## config.mk

```make
export PLATFORM = ihp-sg13g2
export DESIGN_NAME = gaussian_conv_5x5
export DESIGN_NICKNAME = d
export VERILOG_FILES = /design/src/rtl/gaussian_conv_5x5.sv
export SDC_FILE = /design/constraint.sdc
export NUM_CORES = 1
export LEC_CHECK = 0
export BUFFER_PORTS_ARGS = -buffer_cell sg13g2_buf_4
export CAP_MARGIN = 10
export CELL_PAD_IN_SITES_DETAIL_PLACEMENT = 1
export CELL_PAD_IN_SITES_GLOBAL_PLACEMENT = 2
export CORE_ASPECT_RATIO = 0.75
export CORE_MARGIN = 20
export CORE_UTILIZATION = 40
export CTS_CLUSTER_SIZE = 7
export DETAILED_ROUTE_END_ITERATION = 7
export PLACE_DENSITY_LB_ADDON = 0.1
export SLEW_MARGIN = 20
export SYNTH_ARGS = -nofsm -noshare
export SYNTH_HDL_FRONTEND = slang
export SYNTH_SLANG_ARGS = --single-unit
```

## constraint.sdc

```tcl
create_clock -name clk -period 7.4 [get_ports clk]
set_input_delay 0.37 -clock clk [delete_from_list [all_inputs] [get_ports clk]]
set_output_delay 0.37 -clock clk [all_outputs]
set_load 0.02 [all_outputs]
```

## src/rtl/gaussian_conv_5x5.sv

```systemverilog
// gaussian_conv_5x5: separable [1 4 6 4 1] 5x5 Gaussian over line-buffer row taps, 3-stage pipeline.
// Optional GAUSS_BYPASS_EN adds a bypass input that selects the raw centre pixel instead of the filter.
module gaussian_conv_5x5 #(
    parameter int DATA_WIDTH = 8,
    parameter int LINE_WIDTH = 1920
) (
    input  logic                  clk,
    input  logic                  rst_n,
    input  logic                  enable,
    input  logic                  sof,
    input  logic [DATA_WIDTH-1:0] row_0,
    input  logic [DATA_WIDTH-1:0] row_1,
    input  logic [DATA_WIDTH-1:0] row_2,
    input  logic [DATA_WIDTH-1:0] row_3,
    input  logic [DATA_WIDTH-1:0] row_4,
`ifdef GAUSS_BYPASS_EN
    input  logic                  bypass,
`endif
    output logic [DATA_WIDTH-1:0] pixel_out,
    output logic                  valid_out
);
    localparam int VW     = DATA_WIDTH + 4;
    localparam int HW     = DATA_WIDTH + 8;
    localparam int CW     = (LINE_WIDTH > 1) ? $clog2(LINE_WIDTH) : 1;
    localparam int STAGES = 2;

    logic [CW-1:0]         col_cnt, pc;
    logic [2:0]            row_cnt, pr;
    logic                  win_ok;
    logic [VW-1:0]         vsum;
    logic [VW-1:0]         col_sr [5];
    logic [HW-1:0]         hsum, hsum_s2;
    logic [STAGES:1]       vld_pipe;
    logic [DATA_WIDTH-1:0] out_next;

    function automatic logic [HW-1:0] tap5(input logic [HW-1:0] a, b, c, d, e);
        return a + (b << 2) + (c << 2) + (c << 1) + (d << 2) + e;
    endfunction

    // sof forces the current sample to position (0,0) regardless of the counters
    assign pc     = sof ? '0 : col_cnt;
    assign pr     = sof ? '0 : row_cnt;
    assign win_ok = (pc >= CW'(4)) && (pr >= 3'd4);
    assign vsum   = VW'(tap5(HW'(row_0), HW'(row_1), HW'(row_2), HW'(row_3), HW'(row_4)));
    assign hsum   = tap5(HW'(col_sr[0]), HW'(col_sr[1]), HW'(col_sr[2]), HW'(col_sr[3]), HW'(col_sr[4]));

    always_ff @(posedge clk or negedge rst_n) begin
        if (!rst_n) begin
            col_cnt  <= '0;
            row_cnt  <= '0;
            hsum_s2  <= '0;
            vld_pipe <= '0;
            for (int i = 0; i < 5; i++) col_sr[i] <= '0;
        end else if (enable) begin
            if (pc == CW'(LINE_WIDTH - 1)) begin
                col_cnt <= '0;
                row_cnt <= (pr == 3'd4) ? 3'd4 : pr + 3'd1;
            end else begin
                col_cnt <= pc + CW'(1);
                row_cnt <= pr;
            end
            for (int i = 0; i < 4; i++) col_sr[i] <= col_sr[i+1];
            col_sr[4] <= vsum;
            hsum_s2   <= hsum;
            vld_pipe  <= {vld_pipe[1], win_ok};
        end
    end

`ifdef GAUSS_BYPASS_EN
    logic [DATA_WIDTH-1:0] ctr_sr [3];
    logic [DATA_WIDTH-1:0] ctr_s2;

    // ctr_sr[0] is the centre-row pixel two columns behind the newest sample
    always_ff @(posedge clk or negedge rst_n) begin
        if (!rst_n) begin
            ctr_s2 <= '0;
            for (int i = 0; i < 3; i++) ctr_sr[i] <= '0;
        end else if (enable) begin
            ctr_sr[0] <= ctr_sr[1];
            ctr_sr[1] <= ctr_sr[2];
            ctr_sr[2] <= row_2;
            ctr_s2    <= ctr_sr[0];
        end
    end
`endif

    // hsum max is (2^DW-1)*256, so adding 128 cannot overflow HW bits
    always_comb begin
        out_next = DATA_WIDTH'((hsum_s2 + HW'(128)) >> 8);
`ifdef GAUSS_BYPASS_EN
        if (bypass) out_next = ctr_s2;
`endif
    end

    always_ff @(posedge clk or negedge rst_n) begin
        if (!rst_n) begin
            pixel_out <= '0;
            valid_out <= 1'b0;
        end else begin
            valid_out <= enable & vld_pipe[STAGES];
            if (enable && vld_pipe[STAGES]) pixel_out <= out_next;
        end
    end
endmodule
```

* Word-level counts from Yosys, hierarchy flattened
Cells that the tools add are included.
** Word-level totals
- Register bits :: 101
- ROM bits :: 0
- Bits of input ports :: 44
- Word-level logic and storage cells :: 36
- Output and inout port bits :: 9
- Bits in latches :: 0
- Memories :: 0
- Memory bits (writable) :: 0
** Cells by class
- $mul :: 0
- Equal/unequal tests :: 2
- Bitwise gates (word level) :: 1
- Div/mod/pow operators :: 0
- Order comparisons :: 2
- Reductions and logical operators :: 2
- Shift-type cells :: 0
- Add/subtract/negate cells :: 13
- Muxes and demuxes :: 5
** Operators with widths (count)
- 11-bit two-way mux :: 2
- 15-bit by 14-bit adder with 16-bit output :: 1
- 16-bit by 12-bit adder with 16-bit output :: 1
- 16-bit by 13-bit adder with 16-bit output :: 1
- 16-bit by 14-bit adder with 16-bit output :: 1
- 16-bit by 8-bit adder with 16-bit output (second input constant) :: 1
- 12-bit by 14-bit adder with 15-bit output :: 1
- 11-bit by 10-bit adder with 12-bit output :: 1
- 12-bit by 10-bit adder with 12-bit output :: 1
- 12-bit by 8-bit adder with 12-bit output :: 1
- 12-bit by 9-bit adder with 12-bit output :: 1
- 11-bit by 1-bit adder with 11-bit output (second input constant) :: 1
- 8-bit by 10-bit adder with 11-bit output :: 1
- 11-bit == test (second input constant) :: 1
- 11-bit by 3-bit >= comparator with 1-bit output (second input constant) :: 1
- 3-bit two-way mux :: 3
- 3-bit by 1-bit adder with 3-bit output (second input constant) :: 1
- 3-bit == test (second input constant) :: 1
- 3-bit >= comparator (second input constant) :: 1
- 1-bit logical AND :: 2
- 1-bit bitwise AND :: 1

* Logic depth before layout (Yosys ltp)
Gate-level depths: netlist of run 1.
- Depth in word-level cells :: 5
- Depth in mapped cells :: 20
- Gate-level depth less buffers :: 15

* Worst setup path after synthesis of run 1
OpenSTA, ideal clock, no wires.
- Path type :: input to register
- Start :: in row_2[1]
- End :: reg col_sr[10] (netlist name)
- Required time :: 7272 ps
- Setup time :: 128 ps
- Arrival time :: 2445 ps
- Path slack :: 4827 ps
- Buffers on the path :: 5
- Stages on the path :: 20
- Cells stage by stage :: buf_8 -> xnor2_1 -> xnor2_1 -> xnor2_1 -> mux2_2 -> buf_8 -> nor3_2 -> o21ai_1 -> a22oi_1 -> buf_4 -> a21oi_1 -> o21ai_1 -> a22oi_1 -> buf_2 -> a21oi_1 -> o21ai_1 -> buf_8 -> mux2_1 -> o21ai_1 -> a21oi_1
** Between the ends
- Longest elaborated chain between the ends :: 4
** Ends and longest elaborated chain
- start, declared :: RTL line 13 : input logic [DATA_WIDTH-1:0] row_2,
- 11-bit by 10-bit adder with 12-bit output :: RTL line 37 : return a + (b << 2) + (c << 2) + (c << 1) + (d << 2) + e;
- 12-bit by 9-bit adder with 12-bit output (*) :: RTL line 37
- 12-bit by 10-bit adder with 12-bit output (*) :: RTL line 37
- 12-bit by 8-bit adder with 12-bit output (*) :: RTL line 37
- end, declared :: RTL line 31 : logic [VW-1:0] col_sr [5];
Every way passes the cells marked *; elsewhere a longest branch is shown, timed or not.
A chain may end at the register's enable or synchronous reset.

* Final worst setup path of run 1
- Start :: reg col_sr[2] (netlist name)
- End :: reg hsum_s2[14]
** Between the ends
- Longest elaborated chain between the ends :: 1
** Ends and longest elaborated chain
- 16-bit by 12-bit adder with 16-bit output :: RTL line 37
- end signal, assigned :: RTL line 64 : hsum_s2 <= hsum;
- end, declared :: RTL line 32 : logic [HW-1:0] hsum, hsum_s2;
Every way passes these cells.

==> results.sh, run 1 <==
export IMPL_status="complete, but fails checks"
export IMPL_violations="fanout limit"
export IMPL_fin_setup_tns_ps=0
export IMPL_core_region_area_sq_um=37400
export IMPL_syn_nets=1187
export IMPL_hold_viol_final=0
export IMPL_reg2reg_to="hsum_s2[14]"
export IMPL_start_kind="register"
export IMPL_cts_tree="done"
export IMPL_initial_utilization_pct=40.7
export IMPL_cp_depth=15
export IMPL_arrival_ps=3120
export IMPL_path_cells="o21ai_1, nand2_2, xnor2_1, xnor2_1, a22oi_1, a221oi_1, o21ai_1, a21oi_2, a21o_1, a221oi_1, o21ai_1, a21o_2, a221oi_1, xor2_1, a21oi_1"
export IMPL_drv_cap=0
export IMPL_ant_nets=0
export IMPL_finalClockSkew_ps=4.33
export IMPL_finalNonFillerCells=1168
export IMPL_cts_buffers=17
export IMPL_yosys_most_used_dff="dfrbpq_1"
export IMPL_synth_seq_cells=94
export IMPL_critPathSlowestCell="o21ai_1"
export IMPL_reg2regPathDepth=15
export IMPL_critPathBufInv=0
export IMPL_root_buffer="buf_8"
export IMPL_post_synth_top_count_cell="o21ai_1"
export IMPL_grt_overflow=0
export IMPL_dieWidth_microns=265
export IMPL_cp_top_family="compound AO/OA/AOI/OAI gates"
export IMPL_cts_sinks=94
export IMPL_drt_iter0_markers=210
export IMPL_hp_class="input port to register"
export IMPL_dp_cells=1149
export IMPL_crit_type="register to register"
export IMPL_critPathRequiredTime_ps=7580
export IMPL_gp_congestion=0.528
export IMPL_critical_path_max_fanout=6
export IMPL_clk_insertion_delay_late_ps=300
export IMPL_cts_htree_levels=4
export IMPL_wl_per_cell_microns=23.1
export IMPL_tightest_slew_ps=405
export IMPL_routed_wl_microns=27000
export IMPL_fin_nets=1212
export IMPL_cts_hold_buf=0
export IMPL_antenna_found_initial=0
export IMPL_drv_fanout=1
export IMPL_synth_warnings=1
export IMPL_antenna_cells=0
export IMPL_cts_setup_buffers=0
export IMPL_slew_viol_final=0
export IMPL_rr_startpoint="col_sr[2]"
export IMPL_cpPeakStageDelay_ps=330
export IMPL_drive_gt1_share_pct=7.11
export IMPL_grt_pass1_vias=8007
export IMPL_netlist_area_leader_share_pct=30.2
export IMPL_die_area_sq_um=55500
export IMPL_num_vias=7283
export IMPL_cp_end_kind="register"
export IMPL_clockBufferDepth=2
export IMPL_first_pass_iters=5
export IMPL_grt_usage_pct=6.62
export IMPL_final_min_period_over_clock_period_pct=39.8
export IMPL_ios=53
export IMPL_rsz0062_at_grt="false"
export IMPL_syn_area_sq_um=15200
export IMPL_route_detailed_drc=0
export IMPL_port_buffer_count=52
export IMPL_post_route_min_period_ps=2950
export IMPL_n_tap_cell=0
export IMPL_slew_headroom_pct=83.8
export IMPL_yosysSeqAreaShare_pct=30.2
export IMPL_r2r_slack_ps=4450
export IMPL_min_delay_path_depth=2
export IMPL_grt_pass1_wl_microns=45900
export IMPL_holdPathEnd="col_cnt[6]"
export IMPL_viasPerCell=6.24
export IMPL_syn2layout_area_growth_pct=6.17
export IMPL_max_freq_mhz=339
export IMPL_die_h_microns=209
export IMPL_cts_resized_gates=0
export IMPL_grt_max_degree=17
export IMPL_setup_violations=0
export IMPL_hpwl_microns=21600
export IMPL_rows=44
export IMPL_synth_top_area_cell="dfrbpq_1"
export IMPL_synthTopCellsByCount="o21ai_1, xnor2_1, nand2_1"
export IMPL_netlist_instances=1143
export IMPL_ys_types=36
export IMPL_synthTopCellsByArea="dfrbpq_1, xnor2_1, o21ai_1, nand2_1, a21oi_1"
export IMPL_cts_clk_slew_worst_paths_ps=30
export IMPL_synth_avg_cell_area_sq_um=13.3
export IMPL_hp_start="sof"
[registers in the layout (all words and copies together) (netlist names)]
signal / flops
col_cnt: 11
col_sr: 60
hsum_s2: 9
pixel_out: 8
row_cnt: 3
valid_out: 1
vld_pipe: 2
[cell families (layout without fill, tap and decap cells)]
family                 Yosys count  in the layout  synth area share (%)
AND/OR/NAND/NOR                400            400                  21.9
AO/OA/AOI/OAI                  300            300                  19.5
XOR/XNOR                       160            160                  15.2
buffers and inverters          145            170                  7.91
flip-flops                      94             94                  30.2
multiplexers                    44             44                  5.25
[cell usage in the layout (no fill, tap or decap), types with 4 or more instances in the layout]
master	instances
nand3b_1	7
nand4_1	14
xnor2_1	130
buf_16	16
and2_1	32
nand2b_1	16
nand3_1	27
xor2_1	30
mux2_1	43
buf_1	50
a21oi_1	89
inv_1	51
a21o_1	14
a22oi_1	34
a221oi_1	22
or2_1	19
buf_4	52
nor2b_1	8
o21ai_1	137
dfrbpq_1	94
nor2_1	110
nor2_2	5
and4_1	4
nand2_1	122
nor3_1	25
[worst max path at each step]
stage,start,to,slack [ps]
CTS,col_sr[2],hsum_s2[14],4450
floorplan,row_2[1],col_sr[10],4830
global placement,row_2[2],col_sr[10],4330
finish,col_sr[2],hsum_s2[14],4450
detailed placement,row_2[2],col_sr[10],4220
global route,col_sr[2],hsum_s2[14],4130
[worst register-to-register path, delay by kind of cell, from the launching register on]
family / cells / stage delay (ps)
AO/OA/AOI/OAI: 11 / 1940
flip-flops: 1 / 220
XOR/XNOR: 3 / 460
AND/OR/NAND/NOR: 1 / 200
[per-stage QoR]
step | utilization (%) | hold slack, ps | cell area [sq um] | worst slack (ps)
after floorplan | - | 269 | 15200 | 4830
after global placement | 41.2 | 276 | 15400 | 4330
after detailed placement | 41.2 | 278 | 15400 | 4220
after CTS | 43.2 | 226 | 16200 | 4450
after global routing | 43.2 | 232 | 16200 | 4130
final | 43.2 | 260 | 16200 | 4450
[cell type report]
cell class	instances	area, sq um
fillers	2716	21300
multi-input cells	904	9430
flip-flops and latches	94	4600
repair buffers	102	1120
clock buffers	17	749
inverters	49	267
clock inverters	2	10.9
[routing by layer]
layer   vias up  GRT usage, %  wire, microns
Metal1     3988             -              -
Metal2     3275          14.0          13000
Metal3       20          12.5          13800
Metal4        0             0            101
Metal5        -             0              0
Power of run 1 is not shown: default switching activity piles up to over one toggle a cycle in this logic, so the estimate is an artifact.
==> inputs of run 2 (changes only) <==
==> constraint.sdc (replaced) <==
create_clock -name clk -period 2.8 [get_ports clk]
set_input_delay 0.14 -clock clk [delete_from_list [all_inputs] [get_ports clk]]
set_output_delay 0.14 -clock clk [all_outputs]
set_load 0.02 [all_outputs]
==> results.sh, run 2 (synthesized netlist as in run 1, its figures left out) <==
export IMPL_first_pass_iters=4
export IMPL_fill_cells=2685
export IMPL_arrival_ps=2810
export IMPL_cts_sinks=94
export IMPL_reg2reg_to="hsum_s2[14]"
export IMPL_antenna_cells=0
export IMPL_clk_insertion_delay_late_ps=300
export IMPL_root_buffer="buf_8"
export IMPL_port_buffer_count=52
export IMPL_drv_cap=0
export IMPL_regMostFlops="col_sr"
export IMPL_critPathSlowestCell="dfrbpq_1"
export IMPL_slew_viol_final=0
export IMPL_core_region_area_sq_um=37400
export IMPL_cts_clk_slew_worst_paths_ps=30
export IMPL_wl_metal2_microns=13800
export IMPL_grt_pass1_wl_microns=47300
export IMPL_grt_pass1_vias=8164
export IMPL_rr_startpoint="col_sr[13]"
export IMPL_num_vias=7534
export IMPL_wl_per_cell_microns=23.5
export IMPL_cp_end_kind="register"
export IMPL_min_delay_path_depth=2
export IMPL_max_freq_mhz=381
export IMPL_path_cells="xnor2_1, xnor2_1, buf_8, and3_1, nor4_1, and2_1, a221oi_1, o21ai_1, a21oi_2, a21o_1, a221oi_1, buf_2, o21ai_1, a21o_2, a221oi_1, xor2_1, a21oi_1"
export IMPL_final_min_period_over_clock_period_pct=93.8
export IMPL_r2r_slack_ps=170
export IMPL_initial_utilization_pct=40.7
export IMPL_violations="fanout limit"
export IMPL_antenna_found_initial=0
export IMPL_grt_overflow=0
export IMPL_hp_class="input port to register"
export IMPL_critical_path_max_fanout=7
export IMPL_multi_input_area_sq_um=9440
export IMPL_slew_headroom_pct=83.7
export IMPL_crit_type="register to register"
export IMPL_critPathBufInv=2
export IMPL_tightest_slew_ps=410
export IMPL_cts_hold_buf=0
export IMPL_clockBufferDepth=2
export IMPL_critPathRequiredTime_ps=2980
export IMPL_seq_area_sq_um=4600
export IMPL_setup_violations=0
export IMPL_crit_start="col_sr[13]"
export IMPL_cp_common_cell="a221oi_1"
export IMPL_route_detailed_drc=0
export IMPL_viasPerCell=6.23
export IMPL_gp_congestion=0.526
export IMPL_ios=53
export IMPL_finalClockSkew_ps=6.07
export IMPL_drt_iter0_markers=351
export IMPL_post_route_min_period_ps=2630
export IMPL_reg_top3="col_sr: 60 flops, col_cnt: 11 flops, hsum_s2: 9 flops"
export IMPL_die_h_microns=209
export IMPL_hpwl_microns=22500
export IMPL_wl_metal3_microns=14500
export IMPL_largest_reg_flops=60
export IMPL_syn2layout_area_growth_pct=8.44
export IMPL_n_tap_cell=0
export IMPL_hp_start="sof"
export IMPL_holdPathEnd="col_cnt[6]"
export IMPL_drive_gt1_share_pct=7.93
export IMPL_die_area_sq_um=55500
export IMPL_grt_max_degree=17
export IMPL_cpPeakStageDelay_ps=230
export IMPL_grt_usage_pct=6.83
export IMPL_hold_viol_final=0
export IMPL_routed_wl_microns=28500
export IMPL_fin_setup_tns_ps=0
export IMPL_wl_metal4_microns=110
export IMPL_drv_fanout=1
export IMPL_cts_tree="done"
export IMPL_final_common_cell="o21ai_1"
export IMPL_fin_nets=1254
export IMPL_dieWidth_microns=265
export IMPL_rows=44
export IMPL_cp_top_family="compound AO/OA/AOI/OAI gates"
export IMPL_ant_nets=0
export IMPL_status="complete, but fails checks"
export IMPL_reg2regPathDepth=17
export IMPL_final_cell_mix="o21ai_1, xnor2_1, nand2_1"
export IMPL_cts_htree_levels=4
export IMPL_start_kind="register"
export IMPL_cts_buffers=17
## run 2: how the worst max path moves through the flow
stage,slack (ps),depth (start not counted),to
after floorplan,420,16,hsum_s2[14]
final,170,17,hsum_s2[14]
after global routing,-40,18,hsum_s2[14]
after global placement,140,15,hsum_s2[14]
after CTS,50,15,hsum_s2[14]
after detailed placement,20,17,col_sr[10]
## run 2: area by class of cell
type / instances / share of cell area, %
repair buffers: 144 / 8.81
flip-flops and latches: 94 / 27.9
clock inverters: 2 / 0.0659
inverters: 49 / 1.61
multi-input cells: 904 / 57.1
clock buffers: 17 / 4.53
## run 2: per-stage QoR
stage,worst slack (ps),utilization (%),instance area (sq um),hold WS [ps],cells
3_3_place_gp,139,41.6,15600,274,1168
6_report,173,44.1,16500,28.3,1210
2_1_floorplan,417,-,15200,237,1143
5_1_grt,-42.3,44.1,16500,7.58,1210
4_1_cts,53.5,43.6,16300,0.964,1187
3_5_place_dp,19.1,41.6,15600,279,1168
## run 2: repair_timing
item	CTS	global route
resized for setup	0	4
endpoints found under the hold margin	0	0
endpoints found under the setup margin	0	1
setup buffers	0	23
## run 2: routing by layer
metal | share of wire (%) | global-route usage (%)
Metal2 | 49 | 14.4
Metal3 | 51 | 13.0
Metal4 | 0.39 | 0
Metal5 | 0 | 0
## run 2: worst reg2reg max path, stage delays in order (launching register included)
cell and delay [ps]:
dfrbpq_1 230, xnor2_1 160, xnor2_1 140, buf_8 110
and3_1 80, nor4_1 190, and2_1 130, a221oi_1 90
o21ai_1 210, a21oi_2 110, a21o_1 150, a221oi_1 150
buf_2 120, o21ai_1 90, a21o_2 170, a221oi_1 170
xor2_1 140, a21oi_1 70
Power of run 2 is left out for the same reason.
==> inputs of run 3 (changes only) <==
--- a/config.mk
+++ b/config.mk
@@ -12,6 +12,7 @@
 export CORE_ASPECT_RATIO = 0.75
 export CORE_MARGIN = 20
 export CORE_UTILIZATION = 40
+export CTS_BUF_LIST = sg13g2_buf_8
 export CTS_CLUSTER_SIZE = 7
 export DETAILED_ROUTE_END_ITERATION = 7
 export PLACE_DENSITY_LB_ADDON = 0.1
==> results.sh, run 3 (synthesized netlist as in run 1, its figures left out) <==
export IMPL_status="complete, but fails checks"
export IMPL_violations="fanout limit"
export IMPL_reg2reg_to="hsum_s2[14]"
export IMPL_grt_pass1_wl_microns=47200
export IMPL_final_min_period_over_clock_period_pct=93.9
export IMPL_wl_per_cell_microns=23.5
export IMPL_ant_nets=0
export IMPL_dieWidth_microns=265
export IMPL_die_h_microns=209
export IMPL_reg2regPathDepth=16
export IMPL_setup_violations=0
export IMPL_max_freq_mhz=380
export IMPL_critPathRequiredTime_ps=2920
export IMPL_drv_cap=0
export IMPL_critical_path_max_fanout=6
export IMPL_reg_top3="col_sr: 60 flops, col_cnt: 11 flops, hsum_s2: 9 flops"
export IMPL_grt_max_degree=17
export IMPL_syn2layout_area_growth_pct=6.11
export IMPL_drt_iter0_markers=326
export IMPL_post_route_min_period_ps=2630
export IMPL_gp_congestion=0.526
export IMPL_num_vias=7493
export IMPL_die_area_sq_um=55500
export IMPL_cp_end_kind="register"
export IMPL_final_common_cell="o21ai_1"
export IMPL_wl_metal2_microns=13800
export IMPL_rr_startpoint="col_sr[27]"
export IMPL_min_delay_path_depth=2
export IMPL_clockBufferDepth=2
export IMPL_cts_sinks=94
export IMPL_cts_htree_levels=4
export IMPL_hold_viol_final=0
export IMPL_finalNonFillerCells=1209
export IMPL_grt_usage_pct=6.81
export IMPL_cts_hold_buf=0
export IMPL_n_tap_cell=0
export IMPL_slew_headroom_pct=83.7
export IMPL_route_detailed_drc=0
export IMPL_regMostFlops="col_sr"
export IMPL_slew_viol_final=0
export IMPL_port_buffer_count=52
export IMPL_place_area_sq_um=15600
export IMPL_tightest_slew_ps=409
export IMPL_antenna_cells=0
export IMPL_finalClockSkew_ps=7.95
export IMPL_hp_start="sof"
export IMPL_clk_insertion_delay_late_ps=240
export IMPL_start_kind="register"
export IMPL_drive_gt1_share_pct=7.94
export IMPL_core_region_area_sq_um=37400
export IMPL_crit_type="register to register"
export IMPL_hp_class="input port to register"
export IMPL_drv_fanout=1
export IMPL_viasPerCell=6.20
export IMPL_root_buffer="buf_8"
export IMPL_grt_pass1_vias=8172
export IMPL_rows=44
export IMPL_holdPathEnd="col_cnt[6]"
export IMPL_first_pass_iters=4
export IMPL_hpwl_microns=22500
export IMPL_post_route_cell_area_sq_um=16200
export IMPL_routed_wl_microns=28400
export IMPL_cts_buffers=17
export IMPL_largest_reg_flops=60
export IMPL_cts_tree="done"
export IMPL_ios=53
export IMPL_dp_cells=1168
export IMPL_grt_overflow=0
export IMPL_initial_utilization_pct=40.7
export IMPL_final_cell_mix="o21ai_1, xnor2_1, nand2_1"
export IMPL_wl_metal3_microns=14500
export IMPL_fin_nets=1253
export IMPL_arrival_ps=2750
export IMPL_cts_clk_slew_worst_paths_ps=30
export IMPL_antenna_found_initial=0
export IMPL_r2r_slack_ps=170
export IMPL_wl_metal4_microns=119
## run 3: cell types whose count changed in the layout (fill, tap and decap cells not counted), sizes merged
cell and delta:
buf -1
## run 3: how the worst max path moves through the flow
| stage | start | endpoint | slack [ps] | cells past startpoint |
|---|---|---|---|---|
| 3_5_place_dp | row_0[3] | col_sr[10] | 20 | 17 |
| 5_1_grt | col_sr[12] | hsum_s2[14] | -30 | 18 |
| 3_3_place_gp | col_sr[14] | hsum_s2[14] | 140 | 15 |
| 4_1_cts | col_sr[13] | hsum_s2[14] | 50 | 15 |
| 6_report | col_sr[27] | hsum_s2[14] | 170 | 16 |
| 2_1_floorplan | col_sr[26] | hsum_s2[14] | 420 | 16 |
## run 3: cell type report
cell class / count / area (sq um)
repair buffers: 143 / 1450
clock inverters: 2 / 10.9
multi-input cells: 904 / 9440
inverters: 49 / 267
flip-flops and latches: 94 / 4600
fillers: 2707 / 21300
clock buffers: 17 / 401
## run 3: worst max-delay path, cell delays in order, from the launching register on
cell      delay, ps
dfrbpq_1        240
xnor2_1         120
xnor2_1         170
xor2_1          200
xor2_1          220
a22oi_1         100
o21ai_1         180
nor2b_1         160
a21oi_2          50
a21o_1          150
a221oi_1        150
buf_2           120
o21ai_1          90
a21o_2          170
a221oi_1        170
xor2_1          140
a21oi_1          70
## run 3: metal layers
layer	up-vias	GRT usage, %	share of wire, %
Metal5	-	0	0
Metal4	0	0.0613	0.42
Metal3	24	12.9	51
Metal2	3400	14.3	48
Metal1	4069	-	-
## run 3: repair_timing
item	4_1_cts	5_1_grt
setup endpoints to repair	0	1
gates resized for setup	0	4
setup buffers	0	22
## run 3: stage by stage
| step | setup slack, ps | hold slack [ps] | utilization, % | setup TNS (ps) |
|---|---|---|---|---|
| after global placement | 139 | 274 | 41.6 | 0 |
| after detailed placement | 19.1 | 279 | 41.6 | 0 |
| final | 170 | 88.9 | 43.2 | 0 |
| after floorplan | 417 | 237 | - | 0 |
| after CTS | 46.6 | 64.7 | 42.7 | 0 |
| after global routing | -29.8 | 68.5 | 43.2 | -29.8 |
Power of run 3 is left out for the same reason.
